### src/rtl/rx_comma_align_if.sv
// Bus between the serial bit source / 10b8b decoder and the comma aligner.
// The master side drives recovered bits and decoder error flags; the slave
// side (the aligner) returns framed code groups and sync status.
`timescale 1ns/1ps
interface rx_comma_align_if;
  logic       i_Bit;
  logic       i_BitVld;
  logic       i_CodeErr;
  logic       i_DispErr;
  logic [9:0] o_Word;
  logic       o_WordVld;
  logic       o_Comma;
  logic       o_Lock;
  logic [1:0] o_State;

  modport master (
    output i_Bit, i_BitVld, i_CodeErr, i_DispErr,
    input  o_Word, o_WordVld, o_Comma, o_Lock, o_State
  );

  modport slave (
    input  i_Bit, i_BitVld, i_CodeErr, i_DispErr,
    output o_Word, o_WordVld, o_Comma, o_Lock, o_State
  );
endinterface

### src/rtl/rx_comma_align.sv
// Bit-level comma aligner and sync state machine ahead of the 10b8b decoder.
// Hunts for K28.1/K28.5/K28.7, frames 10-bit code groups (first bit = bit 9),
// and uses decoder error flags to drop sync and re-hunt.
`timescale 1ns/1ps
module rx_comma_align #(
  parameter int LOCK_COMMAS = 3,
  parameter int ERR_MAX     = 4,
  parameter int GOOD_RUN    = 16
) (
  input logic            i_Clk,
  input logic            i_RstN,
  rx_comma_align_if.slave bus
);

  typedef enum logic [1:0] {
    ST_HUNT = 2'd0,
    ST_ACQ  = 2'd1,
    ST_SYNC = 2'd2
  } state_t;

  localparam logic [3:0] LOCK_C = 4'(LOCK_COMMAS);
  localparam logic [3:0] ERR_C  = 4'(ERR_MAX);
  localparam logic [7:0] GOOD_C = 8'(GOOD_RUN);

  state_t     state_q, state_d;
  logic [9:0] sr_q, sr_d;
  logic [3:0] ph_q, ph_d;
  logic [3:0] comma_cnt_q, comma_cnt_d;
  logic [3:0] err_cnt_q, err_cnt_d;
  logic [7:0] good_cnt_q, good_cnt_d;
  logic [9:0] word_q, word_d;
  logic       word_vld_q, word_vld_d;
  logic       comma_q, comma_d;

  logic [9:0] nsr;
  logic       comma_hit;
  logic       word_done;
  logic       word_err;
  logic [3:0] comma_inc;
  logic [3:0] err_inc;
  logic [7:0] good_inc;

  // Next-state logic: bit shifting, framing, FSM and sync/error counters.
  always_comb begin
    // NOTE: every variable gets a default first so no path leaves it unassigned (no latches).
    state_d     = state_q;
    sr_d        = sr_q;
    ph_d        = ph_q;
    comma_cnt_d = comma_cnt_q;
    err_cnt_d   = err_cnt_q;
    good_cnt_d  = good_cnt_q;
    word_d      = word_q;
    word_vld_d  = 1'b0;
    comma_d     = comma_q;

    nsr       = {sr_q[8:0], bus.i_Bit};
    comma_hit = (nsr[9:3] == 7'b0011111) || (nsr[9:3] == 7'b1100000);
    word_done = (ph_q == 4'd9);
    word_err  = word_vld_q & (bus.i_CodeErr | bus.i_DispErr);
    comma_inc = (comma_cnt_q == 4'hF) ? comma_cnt_q : comma_cnt_q + 4'd1;
    err_inc   = (err_cnt_q == 4'hF) ? err_cnt_q : err_cnt_q + 4'd1;
    good_inc  = (good_cnt_q == GOOD_C) ? good_cnt_q : good_cnt_q + 8'd1;

    // Bit-driven events: only an accepted bit moves the shifter and framer.
    if (bus.i_BitVld) begin
      sr_d = nsr;
      ph_d = word_done ? 4'd0 : ph_q + 4'd1;
      unique case (state_q)
        ST_HUNT: begin
          if (comma_hit) begin
            word_d      = nsr;
            word_vld_d  = 1'b1;
            comma_d     = 1'b1;
            ph_d        = 4'd0;
            comma_cnt_d = 4'd1;
            if (LOCK_C == 4'd1) begin
              state_d    = ST_SYNC;
              err_cnt_d  = 4'd0;
              good_cnt_d = 8'd0;
            end else begin
              state_d = ST_ACQ;
            end
          end
        end
        ST_ACQ: begin
          if (comma_hit && !word_done) begin
            // Comma off the current boundary: restart framing on it.
            word_d      = nsr;
            word_vld_d  = 1'b1;
            comma_d     = 1'b1;
            ph_d        = 4'd0;
            comma_cnt_d = 4'd1;
          end else if (word_done) begin
            word_d     = nsr;
            word_vld_d = 1'b1;
            comma_d    = comma_hit;
            if (comma_hit) begin
              comma_cnt_d = comma_inc;
              if (comma_inc >= LOCK_C) begin
                state_d    = ST_SYNC;
                err_cnt_d  = 4'd0;
                good_cnt_d = 8'd0;
              end
            end
          end
        end
        ST_SYNC: begin
          // Misaligned commas are deliberately ignored once locked.
          if (word_done) begin
            word_d     = nsr;
            word_vld_d = 1'b1;
            comma_d    = comma_hit;
          end
        end
        default: state_d = ST_HUNT;
      endcase
    end

    // Decoder feedback for the word currently on o_Word; an error wins over
    // any bit event on the same edge.
    if (word_vld_q) begin
      unique case (state_q)
        ST_ACQ: begin
          if (word_err) begin
            state_d     = ST_HUNT;
            comma_cnt_d = 4'd0;
          end
        end
        ST_SYNC: begin
          if (word_err) begin
            err_cnt_d  = err_inc;
            good_cnt_d = 8'd0;
            if (err_inc >= ERR_C) begin
              state_d     = ST_HUNT;
              comma_cnt_d = 4'd0;
            end
          end else if (good_inc >= GOOD_C && err_cnt_q != 4'd0) begin
            err_cnt_d  = err_cnt_q - 4'd1;
            good_cnt_d = 8'd0;
          end else begin
            good_cnt_d = good_inc;
          end
        end
        default: ;
      endcase
    end
  end

  // State and output registers with asynchronous reset.
  always_ff @(posedge i_Clk or negedge i_RstN) begin
    if (!i_RstN) begin
      state_q     <= ST_HUNT;
      sr_q        <= '0;
      ph_q        <= '0;
      comma_cnt_q <= '0;
      err_cnt_q   <= '0;
      good_cnt_q  <= '0;
      word_q      <= '0;
      word_vld_q  <= 1'b0;
      comma_q     <= 1'b0;
    end else begin
      // NOTE: non-blocking assignments so every register samples pre-edge values.
      state_q     <= state_d;
      sr_q        <= sr_d;
      ph_q        <= ph_d;
      comma_cnt_q <= comma_cnt_d;
      err_cnt_q   <= err_cnt_d;
      good_cnt_q  <= good_cnt_d;
      word_q      <= word_d;
      word_vld_q  <= word_vld_d;
      comma_q     <= comma_d;
    end
  end

  assign bus.o_Word    = word_q;
  assign bus.o_WordVld = word_vld_q;
  assign bus.o_Comma   = comma_q;
  assign bus.o_Lock    = (state_q == ST_SYNC);
  assign bus.o_State   = state_q;

endmodule

### src/flat_wrapper.sv
// flat-port wrapper written by rule: the top's interface ports become plain ports
module rx_comma_align_flat 
#(
  parameter int LOCK_COMMAS = 3,
  parameter int ERR_MAX     = 4,
  parameter int GOOD_RUN    = 16
)
  (i_Clk, i_RstN, bus_i_Bit, bus_i_BitVld, bus_i_CodeErr, bus_i_DispErr, bus_o_Word, bus_o_WordVld, bus_o_Comma, bus_o_Lock, bus_o_State);
  rx_comma_align_if bus_i ();
  input logic i_Clk;
  input logic i_RstN;
  input wire logic [$bits(bus_i.i_Bit)-1:0] bus_i_Bit;
  input wire logic [$bits(bus_i.i_BitVld)-1:0] bus_i_BitVld;
  input wire logic [$bits(bus_i.i_CodeErr)-1:0] bus_i_CodeErr;
  input wire logic [$bits(bus_i.i_DispErr)-1:0] bus_i_DispErr;
  output wire logic [$bits(bus_i.o_Word)-1:0] bus_o_Word;
  output wire logic [$bits(bus_i.o_WordVld)-1:0] bus_o_WordVld;
  output wire logic [$bits(bus_i.o_Comma)-1:0] bus_o_Comma;
  output wire logic [$bits(bus_i.o_Lock)-1:0] bus_o_Lock;
  output wire logic [$bits(bus_i.o_State)-1:0] bus_o_State;
  assign bus_i.i_Bit = bus_i_Bit;
  assign bus_i.i_BitVld = bus_i_BitVld;
  assign bus_i.i_CodeErr = bus_i_CodeErr;
  assign bus_i.i_DispErr = bus_i_DispErr;
  assign bus_o_Word = bus_i.o_Word;
  assign bus_o_WordVld = bus_i.o_WordVld;
  assign bus_o_Comma = bus_i.o_Comma;
  assign bus_o_Lock = bus_i.o_Lock;
  assign bus_o_State = bus_i.o_State;
  rx_comma_align #(.LOCK_COMMAS(LOCK_COMMAS), .ERR_MAX(ERR_MAX), .GOOD_RUN(GOOD_RUN)) u_core (.i_Clk(i_Clk), .i_RstN(i_RstN), .bus(bus_i));
endmodule
### config.mk
export PLATFORM = ihp-sg13g2
export DESIGN_NAME = rx_comma_align_flat
export DESIGN_NICKNAME = d
export VERILOG_FILES = /design/src/rtl/rx_comma_align_if.sv /design/src/rtl/rx_comma_align.sv /design/src/flat_wrapper.sv
export SDC_FILE = /design/constraint.sdc
export NUM_CORES = 1
export LEC_CHECK = 0
export ABC_AREA = 1
export BUFFER_PORTS_ARGS = -buffer_cell sg13g2_buf_2
export CORE_MARGIN = 20
export CORE_UTILIZATION = 59
export CTS_BUF_LIST = sg13g2_buf_16
export CTS_CLUSTER_DIAMETER = 40
export DETAILED_ROUTE_END_ITERATION = 8
export HOLD_SLACK_MARGIN = 0.05
export PLACE_DENSITY = 0.88
export SLEW_MARGIN = 20
export SYNTH_ARGS = -nofsm -noshare
export SYNTH_HDL_FRONTEND = slang
export SYNTH_SLANG_ARGS = --single-unit
### constraint.sdc
create_clock -name i_Clk -period 1.8 [get_ports i_Clk]
set_clock_uncertainty 0.2 [all_clocks]
set_input_delay 0.09 -clock i_Clk [delete_from_list [all_inputs] [get_ports i_Clk]]
set_output_delay 0.09 -clock i_Clk [all_outputs]
set_load 0.005 [all_outputs]
==> results.yml, run 1 <==
floorplan:
  fp.coreArea_sq_mm: 0.00671
  start_util_pct: 63.5
  die_x_um: 125
  taps: 0
  io_pins: 21
  die_h_um: 125
  rows: 21
  dieArea_sq_mm: 0.0156
synthesis:
  avgSynthCellArea_sq_um: 14.0
  seq_area_frac_synth_pct: 49.5
  synth_top_area_cell: "dfrbpq_1"
  syn_nets: 309
  synth_cell_types: 28
  synth_cells: 303
  synth-warning-count: 1
  synth_top_area_share_pct: 49.5
  ys_seq_elements: 43
  synth_area_leaders: "dfrbpq_1 (49%), nand2_1 (8.9%), o21ai_1 (7.7%)"
  syn_area_sq_mm: 0.00426
power_and_ir_drop:
  clock_power_share_pct: 33.7
  combPwrFrac_pct: 13.3
  power.density_mw_per_mm2: 615
  ir_drop_mv: 4.63
  switching_share_pct: 19.9
  leakagePower_uw: 0.140
  p_sw_uw: 612
  p_int_uw: 2470
  p_seq_share_pct: 53.0
timing:
  fin_crit_ns: 1.67
  max_slew_margin_pct: 89.3
  rsz0062_at_grt: "false"
  slew_viol_final: 0
  tns_ns: 0
  hold_violations: 0
  worst_pin_slew_ns: 0.267
  setup_violations: 0
  max_freq_mhz: 600
  finalCritPeriodShare_pct: 92.5
  drv_fanout: 0
clocking:
  clk_pin_slew_ns: 0.02
  cts_root_buffer: "buf_16"
  clkSinkCount: 43
  cts_max_level: 3
  clockBufferDepth: 2
  clk_latency_ns: 0.16
  cts_buffers: 9
  cts_tree: "built"
global_route:
  gr-usage-all-layers_pct: 6.95
  grt_antenna_before_repair: 0
  overflow: 0
  grt_max_degree: 9
  grt_pass1_wl_um: 12500
  grt_pass1_vias: 2103
worst_hold_path:
  holdCritStartpoint: "u_core.sr_q[5]"
  worstHoldPathCells: 2
  whs_endpoint: "u_core.sr_q[6]"
  hold_path.class: "flop to flop"
setup_path:
  r2r-end: "u_core.good_cnt_q[2]"
  crit_slowest_cell: "dfrbpq_1"
  crit_required_ns: 1.64
  r2r-start: "u_core.good_cnt_q[1]"
  ff2ff_setup_slack_ns: 0.13
  cp_cell_sequence: "nand2_2 > nor3_2 > nand3_1 > nor2_1 > nand2_1 > nand2_1 > nand2_2 > nand2_2 > buf_2 > nand4_1 > nand2_1"
  slowest_delay_ns: 0.20
  r2r_cells: 11
  crit_type: "flop to flop"
  setup.worst_path.end_class: "flop"
  path_max_fanout: 6
  cp.arrival_ns: 1.51
  worstSetupStartpointType: "flop"
  worstSetupStartpoint: "u_core.good_cnt_q[1]"
cells_and_area:
  area_growth_pct: 17.5
  antennaDiodeCount: 0
  nNetsFinal: 355
  drive_above_1_share_pct: 14.2
  nFillCells: 297
  post-route-util_pct: 74.6
  layout_common_cells: "inv_1 (52), nand2_1 (52), dfrbpq_1 (43)"
route:
  drc: 0
  dr.pass1.iters: 4
  vias: 2164
  first_iter_violations: 144
  wl_per_cell_um: 21.8
  drt-total-wl_um: 7680
  antenna_left: 0
  vias_per_cell: 6.15
flow_run:
  maxCapViolCount: 0
placed_design:
  gp_congestion: 0.482
  hpwl_um: 5670
  port_buffers: 20
status:
  outcome: "complete, no violations"
[registers in the layout, indices dropped and copies added, names as in the netlist]
register,count
u_core.bus.o_State,2
u_core.good_cnt_q,8
u_core.bus.o_Comma,1
u_core.err_cnt_q,4
u_core.sr_q,9
u_core.ph_q,4
u_core.bus.o_WordVld,1
u_core.comma_cnt_q,4
u_core.bus.o_Word,10
[power by group through the flow]
stage,logic [uW],registers [uW],clock network (uW)
final,411,1630,1040
after detailed placement,409,1640,0
after global routing,464,1640,1080
after floorplan,222,1620,0
after global placement,389,1630,0
after CTS,419,1630,1050
[routing by layer]
layer | global-route usage, % | wire, um
Metal3 | 10.4 | 3120
Metal2 | 18.4 | 4290
Metal4 | 0 | 265
Metal5 | 0 | 0
[repair_timing]
item,in CTS,in global routing
hold buffers,3,0
setup endpoints to repair,0,2
setup buffers,0,2
resized for setup,0,1
endpoints found under the hold margin,5,0
[per-stage QoR]
step | worst slack [ns] | power [uW] | hold slack (ns) | area [sq um] | std cells
6_report | 0.134 | 3080 | 0.0990 | 5000 | 352
4_1_cts | 0.149 | 3100 | 0.0972 | 4990 | 350
5_1_grt | 0.00141 | 3190 | 0.120 | 5000 | 352
3_5_place_dp | 0.177 | 2040 | 0.0700 | 4500 | 333
2_1_floorplan | 0.465 | 1840 | -0.0130 | 4260 | 303
3_3_place_gp | 0.238 | 2020 | 0.0667 | 4500 | 333
[logic make-up after synthesis]
logic type / count (synthesis) / share of synthesized area [%]
flops: 43 / 49.5
xor+xnor: 2 / 0.682
simple gates: 137 / 27.1
mux: 3 / 1.28
compound gates: 63 / 13.9
buf+inv: 55 / 7.59
[cell usage after synthesis]
library cell,count
nand2_1,52
inv_1,47
dfrbpq_1,43
o21ai_1,36
nor2_1,32
a21oi_1,22
nand3_1,12
nand2_2,8
nand4_1,6
nor2_2,6
nor3_1,6
nor4_1,5
inv_2,4
nand2b_1,4
mux2_1,3
a22oi_1,2
buf_1,2
nand3b_1,2
xnor2_1,2
a21o_1,1
a21oi_2,1
a221oi_1,1
and3_1,1
buf_2,1
buf_4,1
nor2b_1,1
nor3_2,1
or2_1,1
[critical path, delay by kind of cell, from the launching register on]
kind / cells / cell delay, ns
flip-flops: 1 / 0.20
AND/OR/NAND/NOR: 10 / 1.02
buffers and inverters: 1 / 0.12
[area by class of cell]
cell class              count  area (sq um)  area share, %
clock buffers               9           408           8.16
clock inverters             5          27.2          0.544
inverters                  51           285           5.69
multi-input cells         205          1830           36.5
flip-flops and latches     43          2110           42.1
repair buffers             39           348           6.96
[how the worst max path moves through the flow]
stage	cells past startpoint	slack [ns]	end
after floorplan	11	0.46	u_core.err_cnt_q[1]
after global placement	10	0.24	u_core.bus.o_Word[0]
after detailed placement	11	0.18	u_core.good_cnt_q[5]
after CTS	11	0.15	u_core.good_cnt_q[2]
after global routing	11	0.001	u_core.good_cnt_q[5]
final	11	0.13	u_core.good_cnt_q[2]
Note: power is estimated with default switching activity, not from simulation.
==> run 2, diff against run 1 <==
--- a/config.mk
+++ b/config.mk
@@ -5,15 +5,14 @@
 export SDC_FILE = /design/constraint.sdc
 export NUM_CORES = 1
 export LEC_CHECK = 0
-export ABC_AREA = 1
 export BUFFER_PORTS_ARGS = -buffer_cell sg13g2_buf_2
 export CORE_MARGIN = 20
-export CORE_UTILIZATION = 59
+export CORE_UTILIZATION = 60
 export CTS_BUF_LIST = sg13g2_buf_16
 export CTS_CLUSTER_DIAMETER = 40
 export DETAILED_ROUTE_END_ITERATION = 8
 export HOLD_SLACK_MARGIN = 0.05
-export PLACE_DENSITY = 0.88
+export PLACE_DENSITY = 0.89
 export SLEW_MARGIN = 20
 export SYNTH_ARGS = -nofsm -noshare
 export SYNTH_HDL_FRONTEND = slang
==> run 2 against run 1 <==
  * Combinational power rose by 18%
  * First-iteration DRC count rose by 14%
  * Highest routed layer unchanged
  * Sequential share of layout area fell by 2.0 points
  * Sequential cell count did not move
  * Final cell count fell by 6.0%
  * Critical endpoint is now u_core.good_cnt_q[4]
==> results.yml, run 2 <==
status:
  outcome: "complete, no violations"
timing:
  max_freq_mhz: 642
  tns_ns: 0
  max_slew_margin_pct: 86.4
  final.setup.worst_slack_ns: 0.243
  finalCritPeriodShare_pct: 86.5
  fin_crit_ns: 1.56
  setup_violations: 0
  worst_pin_slew_ns: 0.342
  rsz0062_at_grt: "false"
  slew_viol_final: 0
  hold_violations: 0
  drv_fanout: 0
cells_and_area:
  final-instance-count-excl-fill: 331
  layout_commonest_cell: "dfrbpq_1"
  largest_reg_flops: 10
  nNetsFinal: 334
  nFillCells: 296
  drive_above_1_share_pct: 13.0
  antennaDiodeCount: 0
  layout_common_cells: "dfrbpq_1 (43), nand2_1 (29), o21ai_1 (29)"
  area_growth_pct: 15.9
global_route:
  overflow: 0
  grt_pass1_wl_um: 13800
  gr-usage-all-layers_pct: 7.59
  grt_antenna_before_repair: 0
  grt_pass1_vias: 2293
  grt_max_degree: 9
setup_path:
  crit_family: "simple AND/OR/NAND/NOR gates"
  cp_cell_sequence: "dlygate4sd3_1 > buf_2 > inv_2 > nor3_1 > nor2b_2 > a21o_2 > o21ai_1"
  r2r-start: "u_core.sr_q[2]"
  crit_type: "input pin to flop"
  cp_num_buf_inv: 3
  setup.worst_path.end_class: "flop"
  crit_required_ns: 1.63
  path_max_fanout: 8
  ff2ff_setup_slack_ns: 0.26
  crit_slowest_cell: "dlygate4sd3_1"
  r2r_cells: 6
  worstSetupStartpointType: "input pin"
  r2r-end: "u_core.bus.o_Word[0]"
  cp.arrival_ns: 1.39
  slowest_delay_ns: 0.34
synthesis:
  synth_top_area_cell: "dfrbpq_1"
  avgSynthCellArea_sq_um: 15.8
  ys_seq_elements: 43
  synth_cell_types: 33
  yosysMostFrequentCell: "dfrbpq_1"
  syn_nets: 292
  synthTopCellsByCount: "dfrbpq_1 (43), nand2_1 (29), o21ai_1 (29)"
  seq_area_frac_synth_pct: 46.5
  synth-warning-count: 1
  ys.flop_type: "dfrbpq_1"
  synth_top_area_share_pct: 46.5
  synth_area_leaders: "dfrbpq_1 (46%), o21ai_1 (5.8%), a21o_1 (5.6%)"
  syn_area_sq_mm: 0.00453
  synth_cells: 286
worst_hold_path:
  worstHoldPathCells: 1
  holdCritStartpoint: "u_core.bus.o_Word[6]"
  whs_endpoint: "u_core.bus.o_Word[6]"
  hold_path.class: "flop to flop"
route:
  wl_per_cell_um: 25.7
  first_iter_violations: 164
  vias: 2309
  dr.pass1.iters: 4
  drc: 0
  antenna_left: 0
  drt-total-wl_um: 8510
  vias_per_cell: 6.98
power_and_ir_drop:
  power.density_mw_per_mm2: 612
  ir_drop_mv: 5.70
  leakagePower_uw: 0.162
placed_design:
  pre_cts_ws_ns: 0.304
  port_buffers: 20
  placed_cells: 314
  gp_congestion: 0.481
  hpwl_um: 6020
clocking:
  clk_pin_slew_ns: 0.02
  clockBufferDepth: 2
  cts_buffers: 9
  clk_latency_ns: 0.16
  clkSinkCount: 43
  cts_max_level: 3
  cts_tree: "built"
  cts_root_buffer: "buf_16"
floorplan:
  die_h_um: 127
  die_x_um: 127
  taps: 0
  start_util_pct: 63.1
  dieArea_sq_mm: 0.0161
  fp.coreArea_sq_mm: 0.00719
  rows: 22
  io_pins: 21
flow_run:
  maxCapViolCount: 0
-- run 2: cell types whose count changed in the layout (fill, tap and decap cells not counted), moves of 8 or more --
| cell | delta |
|---|---|
| a21o_1 | +19 |
| nor2_1 | -15 |
| inv_1 | -30 |
| mux2_1 | +8 |
| nand2_1 | -23 |
-- run 2: power breakdown --
part	internal, uW	switching, uW
Clock	734	305
Sequential	1560	129
Combinational	238	249
-- run 2: cells by family (layout without fill, tap and decap cells) --
family,after synthesis,after routing,synth area share (%)
flops,43,43,46.5
simple gates,113,113,23.1
mux,12,12,4.85
xor+xnor,3,3,0.961
buf+inv,27,72,3.72
compound gates,88,88,20.9
-- run 2: cell type report --
class | count | area [sq um] | share of cell area, %
Clock buffer | 9 | 408 | 7.77
Clock inverter | 5 | 27.2 | 0.518
Inverter | 18 | 99.8 | 1.90
Multi-Input combinational cell | 216 | 2260 | 42.9
Sequential cell | 43 | 2110 | 40.1
Timing Repair Buffer | 40 | 356 | 6.77
-- run 2: how the worst max path moves through the flow --
| stage | cells past startpoint | start | to | slack (ns) |
|---|---|---|---|---|
| final | 7 | bus_i_BitVld | u_core.good_cnt_q[4] | 0.24 |
| after global placement | 6 | u_core.sr_q[6] | u_core.bus.o_Word[0] | 0.36 |
| after detailed placement | 6 | u_core.sr_q[8] | u_core.bus.o_Word[1] | 0.30 |
| after global routing | 6 | u_core.sr_q[6] | u_core.bus.o_Word[1] | 0.18 |
| after floorplan | 5 | u_core.sr_q[7] | u_core.comma_cnt_q[3] | 0.48 |
| after CTS | 7 | bus_i_BitVld | u_core.good_cnt_q[4] | 0.26 |
-- run 2: routing by layer --
layer,routed length (um),GRT usage [%],vias to the layer above,share of wire [%]
Metal1,-,-,1165,-
Metal2,4520,20.5,1091,53
Metal3,3680,10.9,53,43
Metal4,315,0.267,0,3.7
Metal5,0,0,-,0
-- run 2: through the flow --
step	instance area, sq um	total power (uW)	util (%)	hold WS (ns)
final	5250	3220	73.1	0.108
after global routing	5250	3330	73.1	0.125
after CTS	5250	3220	73.1	0.0975
after detailed placement	4770	2170	66.4	0.0778
after global placement	4770	2150	66.4	0.0623
after floorplan	4530	1960	-	-0.0130
-- run 2: timing repair --
| action | 4_1_cts | 5_1_grt |
|---|---|---|
| endpoints found under the setup margin | 0 | 0 |
| endpoints found under the hold margin | 7 | 0 |
| gates resized for setup | 0 | 0 |
| setup buffers | 0 | 0 |
| hold buffers | 3 | 0 |
==> run 3, diff against run 2 <==
--- a/config.mk
+++ b/config.mk
@@ -11,7 +11,7 @@
 export CTS_BUF_LIST = sg13g2_buf_16
 export CTS_CLUSTER_DIAMETER = 40
 export DETAILED_ROUTE_END_ITERATION = 8
-export HOLD_SLACK_MARGIN = 0.05
+export HOLD_SLACK_MARGIN = 0.15
 export PLACE_DENSITY = 0.89
 export SLEW_MARGIN = 20
 export SYNTH_ARGS = -nofsm -noshare
==> run 3 against run 2 <==
  * Register-to-register slack got worse by 0.02 ns
  * Wire length increased by 8.4%
  * Clock power about the same
  * Largest cell class unchanged
  * Sequential cell count unchanged
==> results.yml, run 3 (synthesis gave the netlist of run 2 again) <==
power_and_ir_drop:
  ir_drop_mv: 5.16
  leakagePower_uw: 0.156
  power.density_mw_per_mm2: 610
  power_uw: 3340
floorplan:
  io_pins: 21
  die_x_um: 127
  rows: 22
  start_util_pct: 63.1
  dieArea_sq_mm: 0.0161
  fp.coreArea_sq_mm: 0.00719
  taps: 0
  die_h_um: 127
clocking:
  cts_tree: "built"
  cts_max_level: 3
  cts_root_buffer: "buf_16"
  postCtsSetupBuffers: 0
  clockBufferDepth: 2
  clk_pin_slew_ns: 0.02
  clk_latency_ns: 0.16
  clkSinkCount: 43
  cts_buffers: 9
cells_and_area:
  drive_above_1_share_pct: 12.5
  nNetsFinal: 348
  multiInputGateArea_sq_mm: 0.00226
  ff_latch_area_sq_mm: 0.00211
  final-instance-count-excl-fill: 345
  post-route-util_pct: 76.3
  largest_reg_flops: 10
  antennaDiodeCount: 0
  layout_common_cells: "dfrbpq_1 (43), nand2_1 (29), o21ai_1 (29)"
  layout_commonest_cell: "dfrbpq_1"
  nFillCells: 267
  area_growth_pct: 21.0
timing:
  hold_violations: 0
  worst_pin_slew_ns: 0.325
  fin_crit_ns: 1.71
  slew_viol_final: 0
  finalCritPeriodShare_pct: 94.8
  rsz0062_at_grt: "false"
  hold_ws_ns: 0.146
  max_slew_margin_pct: 87.0
  max_freq_mhz: 586
  tns_ns: 0
  drv_fanout: 0
  setup_violations: 0
status:
  outcome: "complete, no violations"
setup_path:
  path_max_fanout: 4
  r2r-start: "u_core.sr_q[2]"
  r2r_cells: 6
  crit_required_ns: 1.64
  r2r-end: "u_core.bus.o_Word[1]"
  cp.arrival_ns: 1.54
  worstSetupStartpointType: "input pin"
  crit_type: "input pin to flop"
  setup.worst_path.end_class: "flop"
  ff2ff_setup_slack_ns: 0.24
route:
  vias_per_cell: 7.06
  drt-total-wl_um: 9220
  wl_per_cell_um: 26.7
  dr.pass1.iters: 4
  antenna_left: 0
  vias: 2436
  drc: 0
  first_iter_violations: 202
global_route:
  grt_pass1_vias: 2383
  grt_max_degree: 9
  grt_pass1_wl_um: 14900
  gr-usage-all-layers_pct: 8.20
  overflow: 0
  grt_antenna_before_repair: 0
worst_hold_path:
  holdCritStartpoint: "u_core.bus.o_Word[2]"
  whs_endpoint: "u_core.bus.o_Word[2]"
  worstHoldPathCells: 1
  hold_path.class: "flop to flop"
placed_design:
  placed_cells: 314
  hpwl_um: 6020
  gp_congestion: 0.481
  port_buffers: 20
flow_run:
  maxCapViolCount: 0
[run 3: timing repair]
action / CTS / global route
resized for setup: 0 / 0
hold buffers: 17 / 0
endpoints found under the hold margin: 29 / 0
[run 3: final cells by class]
type                            count  area share, %
Multi-Input combinational cell    216           41.1
Sequential cell                    43           38.4
Timing Repair Buffer               54           10.7
Clock buffer                        9           7.45
Inverter                           18           1.82
Clock inverter                      5          0.497
[run 3: stage by stage]
step | cell area [sq um] | setup slack (ns)
after floorplan | 4530 | 0.478
after global placement | 4770 | 0.361
after detailed placement | 4770 | 0.304
after CTS | 5480 | 0.150
after global routing | 5480 | 0.0277
final | 5480 | 0.0943
[run 3: where the power goes]
part	total [uW]	internal (uW)	switching, uW
combinational	612	337	276
sequential	1690	1560	129
clock	1040	734	306
total	3340	2630	710
[run 3: layer usage]
layer / track usage [%] / vias to the layer above / wire length, um
Metal1: - / 1193 / -
Metal2: 22.4 / 1138 / 4930
Metal3: 11.5 / 103 / 3780
Metal4: 0.326 / 2 / 500
Metal5: 0 / - / 11
[run 3: worst max-delay path by stage]
stage	to	start	slack [ns]	cells after the start
global route	u_core.good_cnt_q[6]	bus_i_DispErr	0.03	8
CTS	u_core.good_cnt_q[6]	bus_i_DispErr	0.15	8
global placement	u_core.bus.o_Word[0]	u_core.sr_q[6]	0.36	6
detailed placement	u_core.bus.o_Word[1]	u_core.sr_q[8]	0.30	6
finish	u_core.good_cnt_q[6]	bus_i_DispErr	0.09	8
floorplan	u_core.comma_cnt_q[3]	u_core.sr_q[7]	0.48	5
[run 3: worst max-delay path, stage by stage]
cell	delay, ns
dlygate4sd3_1	0.36
buf_2	0.09
nor2_1	0.10
dlygate4sd3_1	0.40
nand4_1	0.23
nand2b_1	0.14
and2_1	0.08
a21oi_1	0.06
